`src/rtl/hilo_muldiv_unit.sv`:
```
// hilo_muldiv_unit: HI/LO multiply/divide unit beside the ALU (MULT/MULTU/DIV/DIVU/MTHI/MTLO).
// Latency: MTHI/MTLO write HI/LO at the accept edge; MULT*/DIV* finish 33 edges after accept; divide-by-zero finishes after 1 edge.
// Backpressure: busy is high while an operation is in flight; start is dropped, not queued, unless the unit is idle.
// Build option: define MULDIV_FAST_MULT_EN for a single-cycle combinational MULT/MULTU (divide stays iterative).
module hilo_muldiv_unit #(
   parameter int DATA_W      = 32,
   parameter int ITER_CYCLES = 32
) (
   input  logic              clk,
   input  logic              reset,
   input  logic              start,
   input  logic [5:0]        operation,
   input  logic [DATA_W-1:0] a,
   input  logic [DATA_W-1:0] b,
   output logic              busy,
   output logic              done,
   output logic              div_by_zero,
   output logic [DATA_W-1:0] hi,
   output logic [DATA_W-1:0] lo
);

   localparam int MSB = DATA_W - 1;

   localparam logic [5:0] OP_MULT  = 6'b011000;
   localparam logic [5:0] OP_MULTU = 6'b011001;
   localparam logic [5:0] OP_DIV   = 6'b011010;
   localparam logic [5:0] OP_DIVU  = 6'b011011;
   localparam logic [5:0] OP_MTHI  = 6'b010001;
   localparam logic [5:0] OP_MTLO  = 6'b010011;

   localparam logic [2:0] S_IDLE = 3'd0;
   localparam logic [2:0] S_MUL  = 3'd1;
   localparam logic [2:0] S_DIV  = 3'd2;
   localparam logic [2:0] S_FIX  = 3'd3;
   localparam logic [2:0] S_FIN  = 3'd4;

   // Counter value seen on the last iteration edge; the next edge is FIX.
   localparam logic [4:0] LAST_ITER = 5'(ITER_CYCLES - 1);

   logic [2:0]          state;
   logic [4:0]          cnt;
   logic [DATA_W-1:0]   op_a;       // multiplicand magnitude / divisor is op_b
   logic [DATA_W-1:0]   op_b;
   logic                neg_q;      // product or quotient needs negation
   logic                neg_r;      // remainder needs negation (dividend sign)
   logic                is_div;
   logic [2*DATA_W-1:0] mul_acc;    // {partial product, remaining multiplier bits}
   logic [DATA_W-1:0]   div_rem;
   logic [DATA_W-1:0]   div_quo;    // dividend bits shift out the top, quotient bits in the bottom

   logic                is_signed;
   logic [DATA_W-1:0]   mag_a;
   logic [DATA_W-1:0]   mag_b;
   logic [DATA_W:0]     mul_sum;
   logic [DATA_W:0]     div_shift;
   logic [DATA_W:0]     div_diff;
   logic                div_ge;
   logic [2*DATA_W-1:0] mul_raw;
   logic [2*DATA_W-1:0] mul_fixed;
   logic [DATA_W-1:0]   quo_fixed;
   logic [DATA_W-1:0]   rem_fixed;

   // Operand magnitudes: signed ops work on |a|,|b| and fix the sign at the end.
   always_comb begin
      is_signed = (operation == OP_MULT) || (operation == OP_DIV);
      mag_a     = (is_signed && a[MSB]) ? -a : a;
      mag_b     = (is_signed && b[MSB]) ? -b : b;
   end

   // One shift-add multiply step and one restoring-divide step.
   always_comb begin
      mul_sum   = {1'b0, mul_acc[2*DATA_W-1:DATA_W]} + (mul_acc[0] ? {1'b0, op_a} : {(DATA_W+1){1'b0}});
      div_shift = {div_rem, div_quo[MSB]};
      div_diff  = div_shift - {1'b0, op_b};
      div_ge    = (div_shift >= {1'b0, op_b});
   end

`ifdef MULDIV_FAST_MULT_EN
   // Whole unsigned magnitude product in one cycle from the latched operands.
   always_comb begin
      mul_raw = {{DATA_W{1'b0}}, op_a} * {{DATA_W{1'b0}}, op_b};
   end
`else
   // Iterative product is whatever the accumulator holds after the last step.
   always_comb begin
      mul_raw = mul_acc;
   end
`endif

   // Two's-complement sign correction applied when results are committed.
   always_comb begin
      mul_fixed = neg_q ? -mul_raw : mul_raw;
      quo_fixed = neg_q ? -div_quo : div_quo;
      rem_fixed = neg_r ? -div_rem : div_rem;
   end

   // Control FSM, iteration datapath and architectural HI/LO registers.
   always_ff @(posedge clk or posedge reset) begin
      if (reset) begin
         state       <= S_IDLE;
         cnt         <= '0;
         op_a        <= '0;
         op_b        <= '0;
         neg_q       <= 1'b0;
         neg_r       <= 1'b0;
         is_div      <= 1'b0;
         mul_acc     <= '0;
         div_rem     <= '0;
         div_quo     <= '0;
         busy        <= 1'b0;
         done        <= 1'b0;
         div_by_zero <= 1'b0;
         hi          <= '0;
         lo          <= '0;
      end else begin
         done        <= 1'b0;
         div_by_zero <= 1'b0;
         case (state)
            S_IDLE: begin
               if (start) begin
                  case (operation)
                     OP_MTHI: hi <= a;
                     OP_MTLO: lo <= a;
                     OP_MULT, OP_MULTU: begin
                        op_a    <= mag_a;
                        op_b    <= mag_b;
                        neg_q   <= is_signed & (a[MSB] ^ b[MSB]);
                        neg_r   <= 1'b0;
                        is_div  <= 1'b0;
                        mul_acc <= {{DATA_W{1'b0}}, mag_b};
                        cnt     <= '0;
                        busy    <= 1'b1;
                        state   <= S_MUL;
                     end
                     OP_DIV, OP_DIVU: begin
                        op_a    <= mag_a;
                        op_b    <= mag_b;
                        neg_q   <= is_signed & (a[MSB] ^ b[MSB]);
                        neg_r   <= is_signed & a[MSB];
                        is_div  <= 1'b1;
                        div_rem <= '0;
                        div_quo <= mag_a;
                        cnt     <= '0;
                        busy    <= 1'b1;
                        // A zero divisor skips iteration and leaves HI/LO untouched.
                        state   <= (b == '0) ? S_FIN : S_DIV;
                     end
                     default: ;
                  endcase
               end
            end
            S_MUL: begin
`ifdef MULDIV_FAST_MULT_EN
               {hi, lo} <= mul_fixed;
               busy     <= 1'b0;
               done     <= 1'b1;
               state    <= S_IDLE;
`else
               mul_acc <= {mul_sum, mul_acc[DATA_W-1:1]};
               cnt     <= cnt + 5'd1;
               if (cnt == LAST_ITER) state <= S_FIX;
`endif
            end
            S_DIV: begin
               if (div_ge) begin
                  div_rem <= div_diff[DATA_W-1:0];
                  div_quo <= {div_quo[DATA_W-2:0], 1'b1};
               end else begin
                  div_rem <= div_shift[DATA_W-1:0];
                  div_quo <= {div_quo[DATA_W-2:0], 1'b0};
               end
               cnt <= cnt + 5'd1;
               if (cnt == LAST_ITER) state <= S_FIX;
            end
            S_FIX: begin
               if (is_div) begin
                  lo <= quo_fixed;
                  hi <= rem_fixed;
               end else begin
                  {hi, lo} <= mul_fixed;
               end
               busy  <= 1'b0;
               done  <= 1'b1;
               state <= S_IDLE;
            end
            S_FIN: begin
               busy        <= 1'b0;
               done        <= 1'b1;
               div_by_zero <= 1'b1;
               state       <= S_IDLE;
            end
            default: state <= S_IDLE;
         endcase
      end
   end

endmodule

```
`config.mk`:
```
export PLATFORM = ihp-sg13g2
export DESIGN_NAME = hilo_muldiv_unit
export DESIGN_NICKNAME = d
export VERILOG_FILES = /design/src/rtl/hilo_muldiv_unit.sv
export SDC_FILE = /design/constraint.sdc
export NUM_CORES = 1
export LEC_CHECK = 0
export ABC_AREA = 1
export BUFFER_PORTS_ARGS = -buffer_cell sg13g2_buf_2
export CAP_MARGIN = 25
export CORE_MARGIN = 25
export CORE_UTILIZATION = 56
export DETAILED_ROUTE_END_ITERATION = 6
export PLACE_DENSITY = 0.78
export SETUP_SLACK_MARGIN = 0.3
export SLEW_MARGIN = 20
export SYNTH_ARGS = -nofsm -noshare
export SYNTH_HDL_FRONTEND = slang
export SYNTH_SLANG_ARGS = --single-unit
export TNS_END_PERCENT = 50
```
`constraint.sdc`:
```
create_clock -name clk -period 6.2 [get_ports clk]
set_input_delay 1.24 -clock clk [delete_from_list [all_inputs] [get_ports clk]]
set_output_delay 1.24 -clock clk [all_outputs]
set_load 0.05 [all_outputs]
```
==> impl_metrics.env, run 1 <==
export IMPL_yosys_register_bits=270
export IMPL_p_sw_share_pct=40.2
export IMPL_gr_max_usage_layer="Metal2"
export IMPL_fin_skew_ps=10.5
export IMPL_gp_congestion=0.549
export IMPL_crit_slowest_cell="nand3b_1"
export IMPL_avgSynthCellArea_um2=12.9
export IMPL_finalNetCount=2918
export IMPL_p_total_mw=10.0
export IMPL_critPathCapture="mul_acc[31]$_DFFE_PP0P_"
export IMPL_syn_num_nets=2771
export IMPL_slew_headroom_pct=79.6
export IMPL_hold_violations=0
export IMPL_rr_startpoint="div_quo[31]$_DFFE_PP0P_"
export IMPL_grt_pass1_vias=18600
export IMPL_cts_setup_buffers=0
export IMPL_slowest_delay_ps=190
export IMPL_post_dp_hpwl_mm=73.3
export IMPL_fmax_mhz=216
export IMPL_startpoint_type="input port"
export IMPL_hold_ws_ps=303
export IMPL_cts_resized=0
export IMPL_crit_path_max_fanout=5
export IMPL_hold_buffers=0
export IMPL_power_density_nw_per_um2=270
export IMPL_yosys_area_share_simple_pct=28.2
export IMPL_antenna_found_initial=0
export IMPL_path_class="input port to flop"
export IMPL_root_buffer="buf_8"
export IMPL_synthMuxAreaShare_pct=0
export IMPL_area_growth_pct=6.29
export IMPL_vias_per_cell=6.83
export IMPL_tap_cells=0
export IMPL_wl_metal2_mm=41.4
export IMPL_p_clk_share_pct=15.9
export IMPL_p_leak_nw=1700
export IMPL_critPathRequiredTime_ps=6380
export IMPL_cts_sinks=270
export IMPL_fill_cells=3295
export IMPL_layout_drive_gt1_share_pct=9.30
export IMPL_drv_fanout=0
export IMPL_synth_xor_area_share_pct=4.16
export IMPL_cp_startpoint="b[0]"
export IMPL_hold_depth=2
export IMPL_p_switching_mw=4.03
export IMPL_fp_dieW_um=300
export IMPL_r2r_end="div_rem[17]$_DFFE_PP0P_"
export IMPL_grt_pass1_wl_mm=134
export IMPL_ant_nets=0
export IMPL_p_comb_share_pct=43.6
export IMPL_ys_seq_area_share_pct=37.9
export IMPL_maxCapViolations=0
export IMPL_wl_metal4_mm=8.10
export IMPL_hold_start="mul_acc[62]$_DFFE_PP0P_"
export IMPL_syn_inst=2698
export IMPL_die_h_um=300
export IMPL_synth_compound_area_share_pct=18.1
export IMPL_p_seq_share_pct=40.5
export IMPL_cts_tree="done"
export IMPL_final_setup_tns_ps=0
export IMPL_intPower_mw=6.00
export IMPL_use_metal3_pct=20.2
export IMPL_cts_made_buffers=43
export IMPL_vias=19500
export IMPL_start_util_pct=57.1
export IMPL_reg2regPathDepth=37
export IMPL_hold_class="flop to flop"
export IMPL_drt_iter0_markers=1774
export IMPL_crit_top_cell="inv_1"
export IMPL_synth_distinct_cells=34
export IMPL_grt_overflow=0
export IMPL_route_metal3_wl_mm=39.9
export IMPL_io_buffers=139
export IMPL_track_usage_pct=12.8
export IMPL_crit_path_end_kind="flop"
export IMPL_ys_flop_type="dfrbpq_1"
export IMPL_metal4_usage_pct=1.88
export IMPL_grt_setup_unrepaired="false"
export IMPL_h_tree_depth=3
export IMPL_ir_worst_vdd_uv=9220
export IMPL_rows=65
export IMPL_ios=140
export IMPL_synth_comb_area_leader="simple AND/OR/NAND/NOR gates"
export IMPL_slew_violations=0
export IMPL_cts_clk_slew_worst_paths_ps=30
export IMPL_worst_pin_slew_ps=512
export IMPL_period_share_pct=74.7
export IMPL_wl_per_cell_um=31.4
export IMPL_routed_wl_mm=89.6
export IMPL_setup_viol=0
export IMPL_drc=0
export IMPL_grt_max_degree=9
export IMPL_reg2reg_slack_ps=2030
export IMPL_diodes=0
export IMPL_die_area_um2=89800
export IMPL_core_area_um2=61200
export IMPL_drt_pass1_iter_count=5
export IMPL_clk_latency_ps=320
export IMPL_syn_area_um2=34900
export IMPL_clk_path_buf_depth=3
export IMPL_status="finished clean"
export IMPL_fin_crit_ps=4630
export IMPL_yosysWarnings=1
export IMPL_use_metal2_pct=30.3
export IMPL_arrival_ps=4820
## critical path, delay by kind of cell
kind,cells,cell delay [ps]
buffers and inverters,12,850
and+or+nand+nor,22,2540
AOI/OAI and AO/OA,2,180
## kinds of logic after synthesis
| family | count (synthesis) |
|---|---|
| AND/OR/NAND/NOR | 1156 |
| flip-flops | 270 |
| buffers and inverters | 505 |
| XOR/XNOR | 100 |
| AO/OA/AOI/OAI | 667 |
## per-stage QoR
step	area, um2	setup WS (ps)	util, %	std cells
global route	37100	1170	60.6	2850
global placement	35100	1450	57.3	2800
CTS	37100	1680	60.6	2850
floorplan	34900	2170	-	2698
detailed placement	35100	1350	57.3	2800
finish	37100	1570	60.6	2850
## cell type report
class / instances / area (um2) / area share [%]
repair buffers: 355 / 2830 / 7.62
clock buffers: 49 / 2030 / 5.46
inverters: 252 / 1420 / 3.82
clock inverters: 1 / 7.26 / 0.0196
flip-flops and latches: 270 / 13200 / 35.6
multi-input cells: 1923 / 17600 / 47.4
## power by group through the flow
stage          logic, mW  registers [mW]  clock network (mW)
2_1_floorplan       3.19            4.04                   0
3_3_place_gp        4.13            4.03                   0
3_5_place_dp        4.27            4.06                   0
4_1_cts             4.30            4.05                1.58
5_1_grt             4.78            4.13                1.64
6_report            4.38            4.06                1.59
## layout by cell type, fill, tap and decap left out
cell type	instances
xor2_1	34
nor3_1	41
or2_1	6
nand2b_1	50
nor2b_1	34
o21ai_1	249
nor2_1	298
nand2_1	333
nor2_2	30
a21o_1	22
and3_1	10
a21oi_1	305
nor4_1	5
inv_2	11
nand4_1	16
and2_1	4
a22oi_1	86
a221oi_1	1
nor3_2	4
buf_1	216
a21oi_2	4
buf_8	9
nand2_2	21
nand3_1	221
inv_4	5
nand3b_1	81
nand2b_2	2
xnor2_1	66
dfrbpq_1	270
inv_1	237
buf_16	40
buf_2	139
## sequential cells by signal, summed over array words and instances, names as in the netlist
name and count:
busy 1, cnt 5, div_by_zero 1, div_quo 32, div_rem 32, done 1
hi 32, is_div 1, lo 32, mul_acc 64, neg_q 1, neg_r 1
op_a 32, op_b 32, state 3
## metal layers
metal   part of all wire (%)  vias up
Metal5                  0.16        -
Metal4                   9.0       16
Metal3                    45     1043
Metal2                    46     9013
Metal1                     -     9390
## worst min-delay path by stage
| stage | end | slack [ps] |
|---|---|---|
| final | mul_acc[62]$_DFFE_PP0P_ | 300 |
| after global routing | hi[26]$_DFFE_PP0P_ | 310 |
| after CTS | mul_acc[62]$_DFFE_PP0P_ | 300 |
| after detailed placement | hi[3]$_DFFE_PP0P_ | 290 |
| after global placement | cnt[3]$_DFFE_PP0P_ | 290 |
| after floorplan | op_a[10]$_DFFE_PP0P_ | 280 |
## cells in the mapped netlist, drive strengths merged, types with 4 or more instances
cell type	n	area (um2)
and2	4	36.3
a22oi	86	933
nor4	5	54.4
and3	10	127
nand3b	81	1030
dfrbpq	270	13200
or2	6	54.4
nand2b	52	483
buf	252	2650
a21o	22	279
a21oi	309	2830
nor3	45	437
nor2b	34	308
nand3	221	2000
o21ai	249	2260
inv	252	1420
xnor2	66	958
xor2	34	494
nand2	354	2650
nor2	328	2490
nand4	16	174
(Power assumes the default switching activity.)
==> inputs of run 2 (changes only) <==
Settings changed: ABC_AREA 1 to 0, CORE_UTILIZATION 56 to 60, PLACE_DENSITY 0.78 to 0.79.
Clock period 6.2 ns to 4.8 ns, I/O delays scaled along.
==> impl_metrics.env, run 2 <==
export IMPL_status="finished clean"
export IMPL_vias=20200
export IMPL_start_util_pct=61.0
export IMPL_cts_resized=0
export IMPL_vias_per_cell=7.19
export IMPL_cts_tree="done"
export IMPL_synth_most_common_cell="buf_1"
export IMPL_regMostFlops="mul_acc"
export IMPL_fp_dieW_um=299
export IMPL_rr_startpoint="div_quo[31]$_DFFE_PP0P_"
export IMPL_yosysWarnings=1
export IMPL_syn_num_nets=2853
export IMPL_routed_wl_mm=89.9
export IMPL_multi_input_area_um2=20200
export IMPL_cp_cell_sequence="buf_2 -> nor4_1 -> and4_1 -> and4_1 -> nand2b_1 -> or4_1 -> nor2_2 -> nand3b_1 -> or4_1 -> nor3_2 -> nand2b_1 -> and2_1 -> xnor2_1 -> o21ai_1"
export IMPL_slew_violations=0
export IMPL_root_buffer="buf_8"
export IMPL_synth_top_area_share_pct=35.6
export IMPL_place_area_um2=37100
export IMPL_maxCapViolations=0
export IMPL_ys_flop_type="dfrbpq_1"
export IMPL_utilization_pct=64.2
export IMPL_startpoint_type="input port"
export IMPL_finish_instance_area_um2=39100
export IMPL_drc=0
export IMPL_critPathRequiredTime_ps=4970
export IMPL_ir_worst_vdd_uv=13100
export IMPL_diodes=0
export IMPL_fin_crit_ps=3170
export IMPL_ios=140
export IMPL_yosys_top_cells_area="dfrbpq_1, o21ai_1, buf_1"
export IMPL_grt_overflow=0
export IMPL_area_growth_pct=5.27
export IMPL_synth_distinct_cells=35
export IMPL_synth_commonest_cells="buf_1, o21ai_1, nand2_1"
export IMPL_gp_congestion=0.553
export IMPL_cts_sinks=270
export IMPL_path_buf_inv=1
export IMPL_final_common_cell="o21ai_1"
export IMPL_antenna_found_initial=0
export IMPL_cts_made_buffers=43
export IMPL_final_setup_tns_ps=0
export IMPL_crit_slowest_cell="nor4_1"
export IMPL_die_area_um2=89400
export IMPL_reg2regPathDepth=14
export IMPL_path_class="input port to flop"
export IMPL_drt_iter0_markers=1643
export IMPL_tap_cells=0
export IMPL_drv_fanout=0
export IMPL_regArea_um2=13200
export IMPL_p_leak_nw=1590
export IMPL_layout_common_cells="o21ai_1, nand2_1, dfrbpq_1, buf_1, nor2_1"
export IMPL_die_h_um=299
export IMPL_h_tree_depth=3
export IMPL_wl_per_cell_um=32.0
export IMPL_final_cell_count_no_fill=2809
export IMPL_crit_path_end_kind="flop"
export IMPL_reg2reg_slack_ps=1730
export IMPL_cp_top_family="simple AND/OR/NAND/NOR gates"
export IMPL_clk_path_buf_depth=3
export IMPL_fill_cells=3092
export IMPL_layout_drive_gt1_share_pct=7.30
export IMPL_drt_pass1_iter_count=7
export IMPL_power_density_nw_per_um2=317
export IMPL_fin_skew_ps=13.9
export IMPL_rows=65
export IMPL_hold_buffers=0
export IMPL_post_dp_hpwl_mm=71.8
export IMPL_period_share_pct=66.0
export IMPL_place_inst=2759
export IMPL_whs_endpoint="op_a[30]$_DFFE_PP0P_"
export IMPL_avgSynthCellArea_um2=13.4
export IMPL_setup_viol=0
export IMPL_grt_max_degree=9
export IMPL_grt_setup_unrepaired="false"
export IMPL_slew_headroom_pct=75.9
export IMPL_syn_area_um2=37200
export IMPL_hold_depth=2
export IMPL_synth_largest_area_cell="dfrbpq_1"
export IMPL_grt_pass1_wl_mm=135
export IMPL_finalNetCount=2877
export IMPL_worst_slack_ps=1630
export IMPL_clk_latency_ps=320
export IMPL_syn_inst=2780
export IMPL_hold_class="flop to flop"
export IMPL_grt_pass1_vias=19000
export IMPL_ant_nets=0
export IMPL_core_area_um2=61000
export IMPL_worst_pin_slew_ps=604
export IMPL_p_total_mw=12.4
export IMPL_arrival_ps=3340
export IMPL_hold_start="op_a[30]$_DFFE_PP0P_"
export IMPL_fmax_mhz=316
export IMPL_hold_violations=0
export IMPL_ys_seq_area_share_pct=35.6
export IMPL_track_usage_pct=12.8
export IMPL_cts_setup_buffers=0
export IMPL_hold_ws_ps=287
export IMPL_largest_register_ffs=64
export IMPL_io_buffers=139
export IMPL_r2r_end="div_rem[15]$_DFFE_PP0P_"
export IMPL_slowest_delay_ps=310
export IMPL_crit_path_max_fanout=8
export IMPL_cts_clk_slew_worst_paths_ps=30
export IMPL_yosys_register_bits=270
export IMPL_place_ws_ps=1390
==> run 2: cell count changes in the layout (fill, tap and decap cells not counted), sizes merged, moves of 39 or more <==
cell / delta
nand2: -80
xor2: +91
nand3b: -70
a21oi: -155
inv: -147
nand3: -139
nor2b: +40
nor2: -155
xnor2: +84
a221oi: +97
buf: +39
o21ai: +116
and2: +62
==> run 2: final cells by class <==
| cell class | instances | share of cell area, % |
|---|---|---|
| timing repair buffer | 394 | 7.95 |
| multi-input combinational | 1990 | 51.6 |
| inverter | 105 | 1.46 |
| clock inverter | 1 | 0.0185 |
| clock buffer | 49 | 5.18 |
| sequential | 270 | 33.8 |
==> run 2: logic make-up after synthesis <==
| logic type | synth area share (%) |
|---|---|
| compound gates | 20.6 |
| xor+xnor | 10.7 |
| buf+inv | 10.1 |
| flops | 35.6 |
| mux | 0.537 |
| simple gates | 22.5 |
==> run 2: worst reg2reg max path, stage delays in order (launching register included) <==
cell and delay (ps):
dfrbpq_1 300, nor2b_1 180, nor3_1 100, or4_1 240, and3_1 100, o21ai_1 150, a21oi_1 240, o21ai_1 290
nand2_1 140, a221oi_1 460, buf_1 240, buf_1 200, or4_1 120, a21o_1 100, nand4_1 90
==> run 2: routing by layer <==
metal / track usage, % / wire (um) / vias up
Metal5: 0 / 300 / -
Metal4: 0.849 / 6950 / 34
Metal3: 20.0 / 39300 / 1039
Metal2: 31.6 / 43300 / 9512
Metal1: - / - / 9618
==> run 2: worst max path at each step <==
stage                                 start                      end  slack (ps)  depth (start not counted)
detailed placement                     a[0]  div_quo[31]$_DFFE_PP0P_        1390                         14
floorplan                             reset         busy$_DFFE_PP0P_        1330                          1
CTS                                    a[0]  div_quo[30]$_DFFE_PP0P_        1720                         14
finish                                 a[0]  div_quo[30]$_DFFE_PP0P_        1630                         14
global route        div_quo[31]$_DFFE_PP0P_  div_rem[15]$_DFFE_PP0P_        1470                         14
global placement                       a[0]  div_quo[30]$_DFFE_PP0P_        1510                         14
==> run 2: report_power, final <==
group / switching, mW / internal [mW]
clock network: 0.711 / 1.34
logic: 3.24 / 1.98
registers: 0.789 / 4.33
total: 4.74 / 7.65
